--- src/rtl/sweep_max_counter.sv ---
// Servo sweep step counter and peak-light tracker feeding the tracker FSM's status inputs.
// Latency: flags are decoded combinationally from registers; counters advance one step per STEP_DIV cycles.
// Backpressure: none; the enables are level inputs and ADC samples without ADC_VALID are ignored.
module sweep_max_counter #(
    parameter int SWEEP_STEPS = 180,
    parameter int STEP_DIV    = 100000,
    parameter int ADC_W       = 12,
    parameter int CNT_W       = 8
) (
    input  logic             CLK,
    input  logic             RST,
    input  logic             CNT_RST,
    input  logic             HS,
    input  logic             VS,
    input  logic             MC,
    input  logic [ADC_W-1:0] ADC_DATA,
    input  logic             ADC_VALID,
    output logic             CNT_L,
    output logic             CNT_D,
    output logic             CNT_RU,
    output logic [ADC_W-1:0] MAX_VAL,
    output logic [CNT_W-1:0] MAX_IDX,
    output logic [CNT_W-1:0] STEP_CNT
);

    localparam int               DIV_W    = (STEP_DIV > 1) ? $clog2(STEP_DIV) : 1;
    localparam logic [DIV_W-1:0] DIV_LAST = DIV_W'(STEP_DIV - 1);
    localparam logic [CNT_W-1:0] STEPS    = CNT_W'(SWEEP_STEPS);

    logic [DIV_W-1:0] div_cnt;
    logic [CNT_W-1:0] h_cnt;
    logic [CNT_W-1:0] v_cnt;
    logic [CNT_W-1:0] ret_cnt;
    logic [ADC_W-1:0] max_val;
    logic [CNT_W-1:0] max_idx;
    logic             axis;
    logic             hs_q;
    logic             vs_q;
    logic             mc_q;

    logic             clr;
    logic             vs_en;
    logic             hs_rise;
    logic             vs_rise;
    logic             mc_rise;
    logic             sweep;
    logic             run;
    logic             tick;
    logic [CNT_W-1:0] cur_cnt;
    logic             track;

    // Qualify enables and decode edges; HS overrides VS, so VS only counts as enabled while HS is low.
    always_comb begin
        clr     = RST | CNT_RST;
        vs_en   = VS & ~HS;
        hs_rise = HS & ~hs_q;
        vs_rise = vs_en & ~vs_q;
        mc_rise = MC & ~mc_q;
        sweep   = HS | VS;
        run     = sweep | (MC & (ret_cnt != '0));
        tick    = run & (div_cnt == DIV_LAST) & ~(hs_rise | vs_rise);
        cur_cnt = HS ? h_cnt : v_cnt;
        track   = sweep & ADC_VALID & (cur_cnt < STEPS) & ~(hs_rise | vs_rise);
    end

    // Output decode straight from registers so the flags are stable when the FSM enters a state.
    always_comb begin
        CNT_L    = (h_cnt != STEPS);
        CNT_D    = (v_cnt != STEPS);
        CNT_RU   = (ret_cnt != '0);
        MAX_VAL  = max_val;
        MAX_IDX  = max_idx;
        STEP_CNT = axis ? v_cnt : h_cnt;
    end

    // Step prescaler: restarts on a sweep start so the first step takes a full STEP_DIV cycles.
    always_ff @(posedge CLK) begin
        if (clr || hs_rise || vs_rise || !run || tick) begin
            div_cnt <= '0;
        end else begin
            div_cnt <= div_cnt + DIV_W'(1);
        end
    end

    // Edge-detect history; vs_q tracks the qualified VS so VS left high after HS drops starts a fresh sweep.
    always_ff @(posedge CLK) begin
        if (clr) begin
            hs_q <= 1'b0;
            vs_q <= 1'b0;
            mc_q <= 1'b0;
        end else begin
            hs_q <= HS;
            vs_q <= vs_en;
            mc_q <= MC;
        end
    end

    // Sweep step counters, axis select and peak capture; strict compare keeps the earliest index on ties.
    always_ff @(posedge CLK) begin
        if (clr) begin
            h_cnt   <= '0;
            v_cnt   <= '0;
            max_val <= '0;
            max_idx <= '0;
            axis    <= 1'b0;
        end else if (hs_rise) begin
            h_cnt   <= '0;
            max_val <= '0;
            max_idx <= '0;
            axis    <= 1'b0;
        end else if (vs_rise) begin
            v_cnt   <= '0;
            max_val <= '0;
            max_idx <= '0;
            axis    <= 1'b1;
        end else begin
            if (track && (ADC_DATA > max_val)) begin
                max_val <= ADC_DATA;
                max_idx <= cur_cnt;
            end
            if (tick && HS && (h_cnt < STEPS)) begin
                h_cnt <= h_cnt + CNT_W'(1);
            end else if (tick && vs_en && (v_cnt < STEPS)) begin
                v_cnt <= v_cnt + CNT_W'(1);
            end
        end
    end

    // Return-to-peak countdown: loaded on an MC rise outside a sweep, cleared whenever MC is low.
    always_ff @(posedge CLK) begin
        if (clr || !MC) begin
            ret_cnt <= '0;
        end else if (sweep) begin
            ret_cnt <= ret_cnt;
        end else if (mc_rise) begin
            ret_cnt <= STEPS - max_idx;
        end else if (tick && (ret_cnt != '0)) begin
            ret_cnt <= ret_cnt - CNT_W'(1);
        end
    end

endmodule

--- config.mk ---
export PLATFORM = ihp-sg13g2
export DESIGN_NAME = sweep_max_counter
export DESIGN_NICKNAME = d
export VERILOG_FILES = /design/src/rtl/sweep_max_counter.sv
export SDC_FILE = /design/constraint.sdc
export NUM_CORES = 1
export LEC_CHECK = 0
export ABC_AREA = 1
export BUFFER_PORTS_ARGS = -buffer_cell sg13g2_buf_2
export CAP_MARGIN = 5
export CORE_AREA = 20 20 164 224
export DETAILED_ROUTE_END_ITERATION = 10
export DIE_AREA = 0 0 184 244
export HOLD_SLACK_MARGIN = 0.12
export SLEW_MARGIN = 20
export SYNTH_ARGS = -nofsm -noshare
export SYNTH_HDL_FRONTEND = slang
export SYNTH_SLANG_ARGS = --single-unit
--- constraint.sdc ---
create_clock -name CLK -period 2.25 [get_ports CLK]
set_input_delay 0.675 -clock CLK [delete_from_list [all_inputs] [get_ports CLK]]
set_output_delay 0.675 -clock CLK [all_outputs]
set_load 0.02 [all_outputs]
==> results of run 1 <==
-- power by group through the flow --
stage | Sequential [W] | Clock (W) | Combinational (W)
final | 0.00158 | 0.00153 | 0.000135
after detailed placement | 0.00159 | 0 | 0.000134
after floorplan | 0.00159 | 0 | 0.0000900
after CTS | 0.00158 | 0.00156 | 0.000135
after global routing | 0.00158 | 0.00161 | 0.000155
after global placement | 0.00159 | 0 | 0.000132
-- state kept, by name, summed over array words and instances (netlist names) --
signal   flops
div_cnt     17
MAX_VAL     12
MAX_IDX      8
h_cnt        8
ret_cnt      8
v_cnt        8
axis         1
hs_q         1
mc_q         1
vs_q         1
-- layout by cell type, fill, tap and decap left out --
cell type | synthesis | final
nor2_1 | 103 | 103
nand4_1 | 10 | 10
nor2b_2 | 1 | 1
tiehi | 1 | 65
or3_1 | 1 | 1
nor4_1 | 11 | 11
buf_2 | 4 | 51
nand2_2 | 4 | 4
dfrbpq_1 | 65 | 65
nor3_1 | 28 | 28
nor2_2 | 4 | 4
nor2b_1 | 5 | 5
o21ai_1 | 38 | 38
nand3_1 | 35 | 35
buf_1 | 14 | 27
buf_8 | 0 | 1
nand3b_1 | 5 | 5
xnor2_1 | 6 | 6
nor3_2 | 4 | 4
xor2_1 | 2 | 2
inv_1 | 79 | 94
and2_1 | 5 | 5
a221oi_1 | 1 | 1
nand2_1 | 82 | 82
and3_1 | 1 | 1
buf_16 | 0 | 16
a22oi_1 | 8 | 8
a21oi_1 | 26 | 26
or2_1 | 1 | 1
nand2b_1 | 4 | 4
-- stage by stage --
stage | instance area (um^2) | total power, W
after floorplan | 7570 | 0.00168
after global placement | 8080 | 0.00173
after detailed placement | 8080 | 0.00173
after CTS | 8910 | 0.00327
after global routing | 8910 | 0.00334
final | 8910 | 0.00324
-- per-layer routing --
| metal | track usage [%] | vias up | part of all wire, % |
|---|---|---|---|
| Metal1 | - | 2060 | - |
| Metal2 | 12.2 | 1624 | 57 |
| Metal3 | 6.60 | 84 | 40 |
| Metal4 | 0 | 0 | 3.5 |
| Metal5 | 0 | - | 0 |
-- synth_stat cells (2+ instances only) --
cell / n / share of area [%]
inv_1: 79 / 6.1
nand3_1: 35 / 4.5
nand2_2: 4 / 0.61
nor3_1: 28 / 3.6
a21oi_1: 26 / 3.3
buf_1: 14 / 1.4
nand2b_1: 4 / 0.51
dfrbpq_1: 65 / 45
nor2_2: 4 / 0.61
nand2_1: 82 / 8.4
nand4_1: 10 / 1.5
xnor2_1: 6 / 1.2
buf_2: 4 / 0.51
a22oi_1: 8 / 1.2
nor3_2: 4 / 0.92
nor2_1: 103 / 11
o21ai_1: 38 / 4.9
nand3b_1: 5 / 0.89
xor2_1: 2 / 0.41
nor2b_1: 5 / 0.64
and2_1: 5 / 0.64
nor4_1: 11 / 1.7
-- final timing paths --
check	start	to	slack [ns]	depth (start not counted)
hold / removal	div_cnt[0]$_SDFF_PP0_	div_cnt[0]$_SDFF_PP0_	0.29	1
setup / recovery	ret_cnt[0]$_SDFFE_PP0P_	CNT_RU	0.25	9
setup reg to reg	div_cnt[0]$_SDFF_PP0_	div_cnt[16]$_SDFF_PP0_	0.55	9
hold reg to reg	div_cnt[0]$_SDFF_PP0_	div_cnt[0]$_SDFF_PP0_	0.29	1
-- final cells by class --
class	instances	area, um^2	share of cell area, %
tie cells	65	472	5.30
clock buffers	17	749	8.41
repair buffers	78	659	7.39
flip-flops and latches	65	3180	35.8
multi-input cells	385	3330	37.4
clock inverters	15	81.6	0.917
inverters	79	430	4.83
-- critical path: stages (launching register included) --
cell and delay [ns]:
dfrbpq_1 0.21, inv_1 0.06, nand3_1 0.13, nor2_2 0.11, nand2_2 0.08, nor2_2 0.08, nand2_1 0.09, nor2_2 0.09
inv_1 0.08, buf_2 0.11
-- cell families (layout without fill, tap and decap cells) --
group	after synthesis	after routing	share of synthesized area (%)
simple gates	304	304	35.7
buf+inv	98	189	8.20
compound gates	73	73	9.60
flops	65	65	44.8
xor+xnor	8	8	1.63
other cells	1	65	0.102
==> run metrics, run 1 <==
hold_buf cts 0; Overall Global Routing Usage 4.54%; n_taps 0; CTS-repair resized insts 0; Sum Neg Setup Slack 0 ns; row count 53; Worst-path clk slew 0.03 ns; DIE HEIGHT 244 um; max_slew headroom 86.3%; critical path launch point type flip-flop; Layout area overhead 25.4%; max-fanout violation count 1; pwr/cell area 364 nW/um^2; Sink Count 65; Skew-Pair Late Insertion Delay 0.30 ns; drt first pass iters 4; Fmax achieved 499 MHz; Routed WL per cell 20.4 um; fin util 31.0%; number of vias per cell 5.35; Mapped Cells 549; kind of path behind the tightest hold check reg2reg; placed insts 672; Synth warnings 1; PortBufs 49; library cells used by synthesis 29; fin crit period 2.00 ns; WL Metal2 8.15 mm; Worst Setup End Kind output port; Longest Clk Path Bufs 2; Fin Hold WS 0.285 ns; remaining global-route overflow 0; fin nets 710; H-tree lvl count 4; # Post-CTS Setup Buffers 0; violated checks max-fanout violations; largest net degree at the start of global routing 17; first-pass GRT wire length 22.6 mm; critical path type reg2out; Metal3 routed WL 5.69 mm; Leak Pwr 1270 nW; total CTS buffers 17; vias 3768; Avg Cell Area, Syn 12.9 um^2; antenna-violating nets left 0; Internal Power 0.00270 W; Slew Limit Fails 0; TritonCTS clock tree done; drt drc 0; worst slew pin tran 0.343 ns; DIE AREA 44900 um^2; fill count 1963; RePlAce Congestion 0.491; fin worst setup slack 0.246 ns; Routed WL 14.4 mm; CP Max Fanout 4; number of global-route vias before repair 3636; max-cap violations 0; part of the cycle the worst path needs 89.1%; final hold violation count 0; Initial Util 24.7%; fraction of power consumed by sequential logic 48.7%; Metal4 WL 503 um; hpwl dp 11.6 mm; clk root buf buf_8; top_reg_cell synth dfrbpq_1; post-route insts no fill 704; Clock Power Share 47.1%; initial antenna violation count 0; Peak supply drop 6.24 mV; flops & latches, synth 65; Mapped Area 7110 um^2; run status complete, but fails checks; Switching Fraction 16.6%; core area 28800 um^2; share of layout cells above drive strength 1 11.5%; I/O pins 50; Combinational Power Share 4.2%; RSZ-0062 raised after global routing false; pre-CTS setup slack 0.137 ns; sequential-to-total area share from yosys stat 44.8%; Final setup viols 0; die width 184 um; Worst EP arrival 1.33 ns; Worst Path Required 1.57 ns; Fin Clk Skew 0.00969 ns; initial DRC count 179; antenna diode count 0; Psw 0.000536 W
Note: power is estimated with default switching activity, not from simulation.
==> run 2, diff against run 1 <==
Settings changed: PLACE_DENSITY_LB_ADDON set to 0.25.
==> run metrics, run 2 (synthesized netlist as in run 1, its figures left out) <==
PortBufs 49; Peak supply drop 13.5 mV; crit-path max cell delay 0.21 ns; Metal4 WL 483 um; Overall Global Routing Usage 4.82%; Worst-path clk slew 0.03 ns; critical path launch point type flip-flop; number of global-route vias before repair 3791; Longest Clk Path Bufs 2; Sink Count 65; Clock Power Share 47.1%; Sum Neg Setup Slack 0 ns; drt drc 0; max-cap violations 0; max_slew headroom 83.7%; Layout area overhead 25.6%; Largest register FFs 17; run status complete, but fails checks; DIE AREA 44900 um^2; max-fanout violation count 1; fin nets 712; hold_buf cts 0; fin crit period 1.99 ns; Internal Power 0.00270 W; hpwl dp 12.4 mm; antenna diode count 0; final instance area 8930 um^2; Switching Fraction 16.7%; die width 184 um; worst slew pin tran 0.408 ns; Psw 0.000543 W; most frequent CP cell nor2_2; max layer used Metal4; n_taps 0; I/O pins 50; Combinational Power Share 4.3%; share of layout cells above drive strength 1 11.8%; fraction of power consumed by sequential logic 48.6%; Final setup viols 0; DIE HEIGHT 244 um; core area 28800 um^2; Top reg by flops div_cnt; Placed Instance Area 8090 um^2; drt first pass iters 4; clk root buf buf_8; WL Metal2 8.92 mm; Worst EP arrival 1.32 ns; part of the cycle the worst path needs 88.5%; CP max-delay cell dfrbpq_1; crit-path cells inv_1, nand3_1, nor2_2, nand2_2, nor2_2, nand2_1, nor2_2, inv_1, buf_2; most common cell after layout, fill and taps aside nor2_1; initial antenna violation count 0; violated checks max-fanout violations; kind of path behind the tightest hold check reg2reg; # Post-CTS Setup Buffers 0; Slew Limit Fails 0; row count 53; Routed WL 15.3 mm; number of vias per cell 5.37; RSZ-0062 raised after global routing false; remaining global-route overflow 0; final hold violation count 0; post-route insts no fill 706; Initial Util 24.7%; Routed WL per cell 21.7 um; Worst Setup End Kind output port; H-tree lvl count 4; Pwr Total 0.00325 W; critical path type reg2out; antenna-violating nets left 0; most frequent cells in the layout nor2_1, inv_1, nand2_1; CP Max Fanout 4; pwr/cell area 364 nW/um^2; CTS-repair resized insts 0; vias 3790; Metal3 routed WL 5.94 mm; Leak Pwr 1250 nW; TritonCTS clock tree done; first-pass GRT wire length 24.1 mm; initial DRC count 195; Skew-Pair Late Insertion Delay 0.29 ns; placed insts 674; largest net degree at the start of global routing 17; Fmax achieved 502 MHz; RePlAce Congestion 0.494; Worst Path Required 1.57 ns; Fin Clk Skew 0.00535 ns; total CTS buffers 17
[run 2: changes by cell type in the layout (fill, tap and decap cells not counted)]
cell / previous run / this run
buf_2: 51 / 53
[run 2: power by group through the flow]
stage	sequential (W)	clock [W]	combinational, W
2_1_floorplan	0.00159	0	0.0000900
3_3_place_gp	0.00159	0	0.000139
3_5_place_dp	0.00159	0	0.000139
4_1_cts	0.00158	0.00156	0.000139
5_1_grt	0.00158	0.00161	0.000159
6_report	0.00158	0.00153	0.000139
[run 2: routing by layer]
| metal | vias up | GRT usage (%) |
|---|---|---|
| Metal2 | 1640 | 13.4 |
| Metal1 | 2066 | - |
| Metal4 | 0 | 0.0507 |
| Metal5 | - | 0 |
| Metal3 | 84 | 6.68 |
[run 2: critical path, delay by kind of cell, from the launching register on]
| family | cells | cell delay (ns) |
|---|---|---|
| buf+inv | 3 | 0.22 |
| flops | 1 | 0.21 |
| simple gates | 6 | 0.59 |
[run 2: cell type report]
class | count | area (um^2)
Clock buffer | 17 | 749
Clock inverter | 15 | 81.6
Fill cell | 2023 | 19800
Inverter | 79 | 430
Multi-Input combinational cell | 385 | 3330
Sequential cell | 65 | 3180
Tie cell | 65 | 472
Timing Repair Buffer | 80 | 677
[run 2: worst paths after layout]
path                      startpoint               endpoint  slack [ns]  depth (start not counted)
max          ret_cnt[0]$_SDFFE_PP0P_                 CNT_RU        0.26                          9
min            div_cnt[0]$_SDFF_PP0_  div_cnt[0]$_SDFF_PP0_        0.28                          1
max reg2reg  ret_cnt[0]$_SDFFE_PP0P_  div_cnt[7]$_SDFF_PP0_        0.52                         11
min reg2reg    div_cnt[0]$_SDFF_PP0_  div_cnt[0]$_SDFF_PP0_        0.28                          1
[run 2: through the flow]
stage	util [%]	setup slack (ns)	hold WS [ns]
4_1_cts	31.0	0.229	0.286
3_5_place_dp	28.2	0.140	0.278
5_1_grt	31.0	0.0819	0.304
3_3_place_gp	28.2	0.138	0.276
2_1_floorplan	-	0.469	0.258
6_report	31.0	0.258	0.279
==> run 3, diff against run 2 <==
Settings changed: BUFFER_PORTS_ARGS -buffer_cell sg13g2_buf_2 to unset, DONT_BUFFER_PORTS set to 1.
==> run metrics, run 3 (synthesized netlist as in run 1, its figures left out) <==
run status complete, but fails checks; violated checks max-fanout violations; post-route insts no fill 650; Internal Power 0.00269 W; Slew Limit Fails 0; Combinational Power Share 3.5%; CP Max Fanout 4; part of the cycle the worst path needs 88.0%; drt first pass iters 4; Critical Path Start ret_cnt[0]$_SDFFE_PP0P_; Final setup viols 0; initial DRC count 152; Peak supply drop 14.8 mV; Fin Hold WS 0.280 ns; Initial Util 24.7%; Metal4 WL 577 um; critical path type reg2out; number of vias per cell 5.61; drt drc 0; number of global-route vias before repair 3616; initial antenna violation count 0; share of layout cells above drive strength 1 5.08%; fill count 2020; FF-to-FF path depth 14; hpwl dp 12.2 mm; worst slew pin tran 0.374 ns; delay-heaviest family, CP simple AND/OR/NAND/NOR gates; vias 3645; die width 184 um; CTS-repair resized insts 0; Fmax achieved 505 MHz; min-delay src div_cnt[0]$_SDFF_PP0_; Hold EP div_cnt[0]$_SDFF_PP0_; DIE AREA 44900 um^2; largest net degree at the start of global routing 21; critical path launch point type flip-flop; Layout area overhead 18.7%; Clock Power Share 47.4%; Switching Fraction 16.6%; RSZ-0062 raised after global routing false; DIE HEIGHT 244 um; crit-path cells inv_1, nand3_1, nor2_2, nand2_2, nor2_2, nand2_1, nor2_2, inv_1; Routed WL per cell 23.0 um; n_taps 0; kind of path behind the tightest hold check reg2reg; fin crit period 1.98 ns; Worst EP arrival 1.30 ns; Hold Path Depth 1; most frequent cells in the layout nor2_1, inv_1, nand2_1; max_slew headroom 85.1%; antenna-violating nets left 0; TritonCTS clock tree done; RePlAce Congestion 0.491; first-pass GRT wire length 23.8 mm; Worst-path clk slew 0.03 ns; clk root buf buf_8; max-cap violations 0; hold_buf cts 0; final hold violation count 0; Leak Pwr 1290 nW; fraction of power consumed by sequential logic 49.0%; Fin Clk Skew 0.0101 ns; pwr/cell area 383 nW/um^2; worst flop-to-flop path endpoint ret_cnt[4]$_SDFFE_PP0P_; Largest register FFs 17; placed insts 618; antenna diode count 0; I/O pins 50; PortBufs 0; WL Metal2 8.64 mm; remaining global-route overflow 0; Worst Setup End Kind output port; crit-path max cell delay 0.21 ns; # Post-CTS Setup Buffers 0; Skew-Pair Late Insertion Delay 0.30 ns; Worst Path Required 1.57 ns; launching point of the worst reg2reg path ret_cnt[0]$_SDFFE_PP0P_; total CTS buffers 17; worst path bufs/invs 2; Sum Neg Setup Slack 0 ns; Overall Global Routing Usage 4.78%; Longest Clk Path Bufs 2; FF-to-FF setup slack 0.58 ns; most common cell after layout, fill and taps aside nor2_1; Top reg by flops div_cnt; core area 28800 um^2; row count 53; H-tree lvl count 4; CP max-delay cell dfrbpq_1; Metal3 routed WL 5.72 mm; Psw 0.000535 W; Routed WL 14.9 mm; Sink Count 65; most frequent CP cell nor2_2; fin nets 656; max-fanout violation count 1
run 3: cell type report:
class / count / area [um^2] / share of cell area (%)
multi-input combinational: 385 / 3330 / 39.5
sequential: 65 / 3180 / 37.8
clock buffer: 17 / 749 / 8.89
tie: 65 / 472 / 5.59
inverter: 79 / 430 / 5.10
timing repair buffer: 24 / 185 / 2.19
clock inverter: 15 / 81.6 / 0.968
run 3: worst max path at each step:
stage | end | cells after the start
after global routing | CNT_RU | 8
after detailed placement | MAX_VAL[2]$_SDFFE_PP0P_ | 14
after global placement | MAX_VAL[2]$_SDFFE_PP0P_ | 13
final | CNT_RU | 8
after CTS | CNT_RU | 8
after floorplan | MAX_IDX[2]$_SDFFE_PP0P_ | 14
run 3: routing by layer:
| layer | vias up | share of wire (%) | track usage (%) |
|---|---|---|---|
| Metal2 | 1615 | 58 | 13.2 |
| Metal4 | 2 | 3.9 | 0.243 |
| Metal5 | - | 0.027 | 0 |
| Metal3 | 76 | 38 | 6.50 |
| Metal1 | 1952 | - | - |
run 3: power groups by stage:
stage	logic, W	clock network (W)	registers (W)
floorplan	0.0000900	0	0.00159
global placement	0.000112	0	0.00160
detailed placement	0.000113	0	0.00160
CTS	0.000113	0.00157	0.00158
global route	0.000133	0.00162	0.00158
finish	0.000114	0.00153	0.00158
run 3: per-stage QoR:
stage               utilization, %  total power (W)  worst slack, ns  cell area, um^2
floorplan                        -          0.00168            0.469             7570
global placement              26.4          0.00171            0.305             7600
detailed placement            26.4          0.00171            0.234             7600
CTS                           29.3          0.00327            0.221             8430
global route                  29.3          0.00334            0.106             8430
finish                        29.3          0.00323            0.270             8430
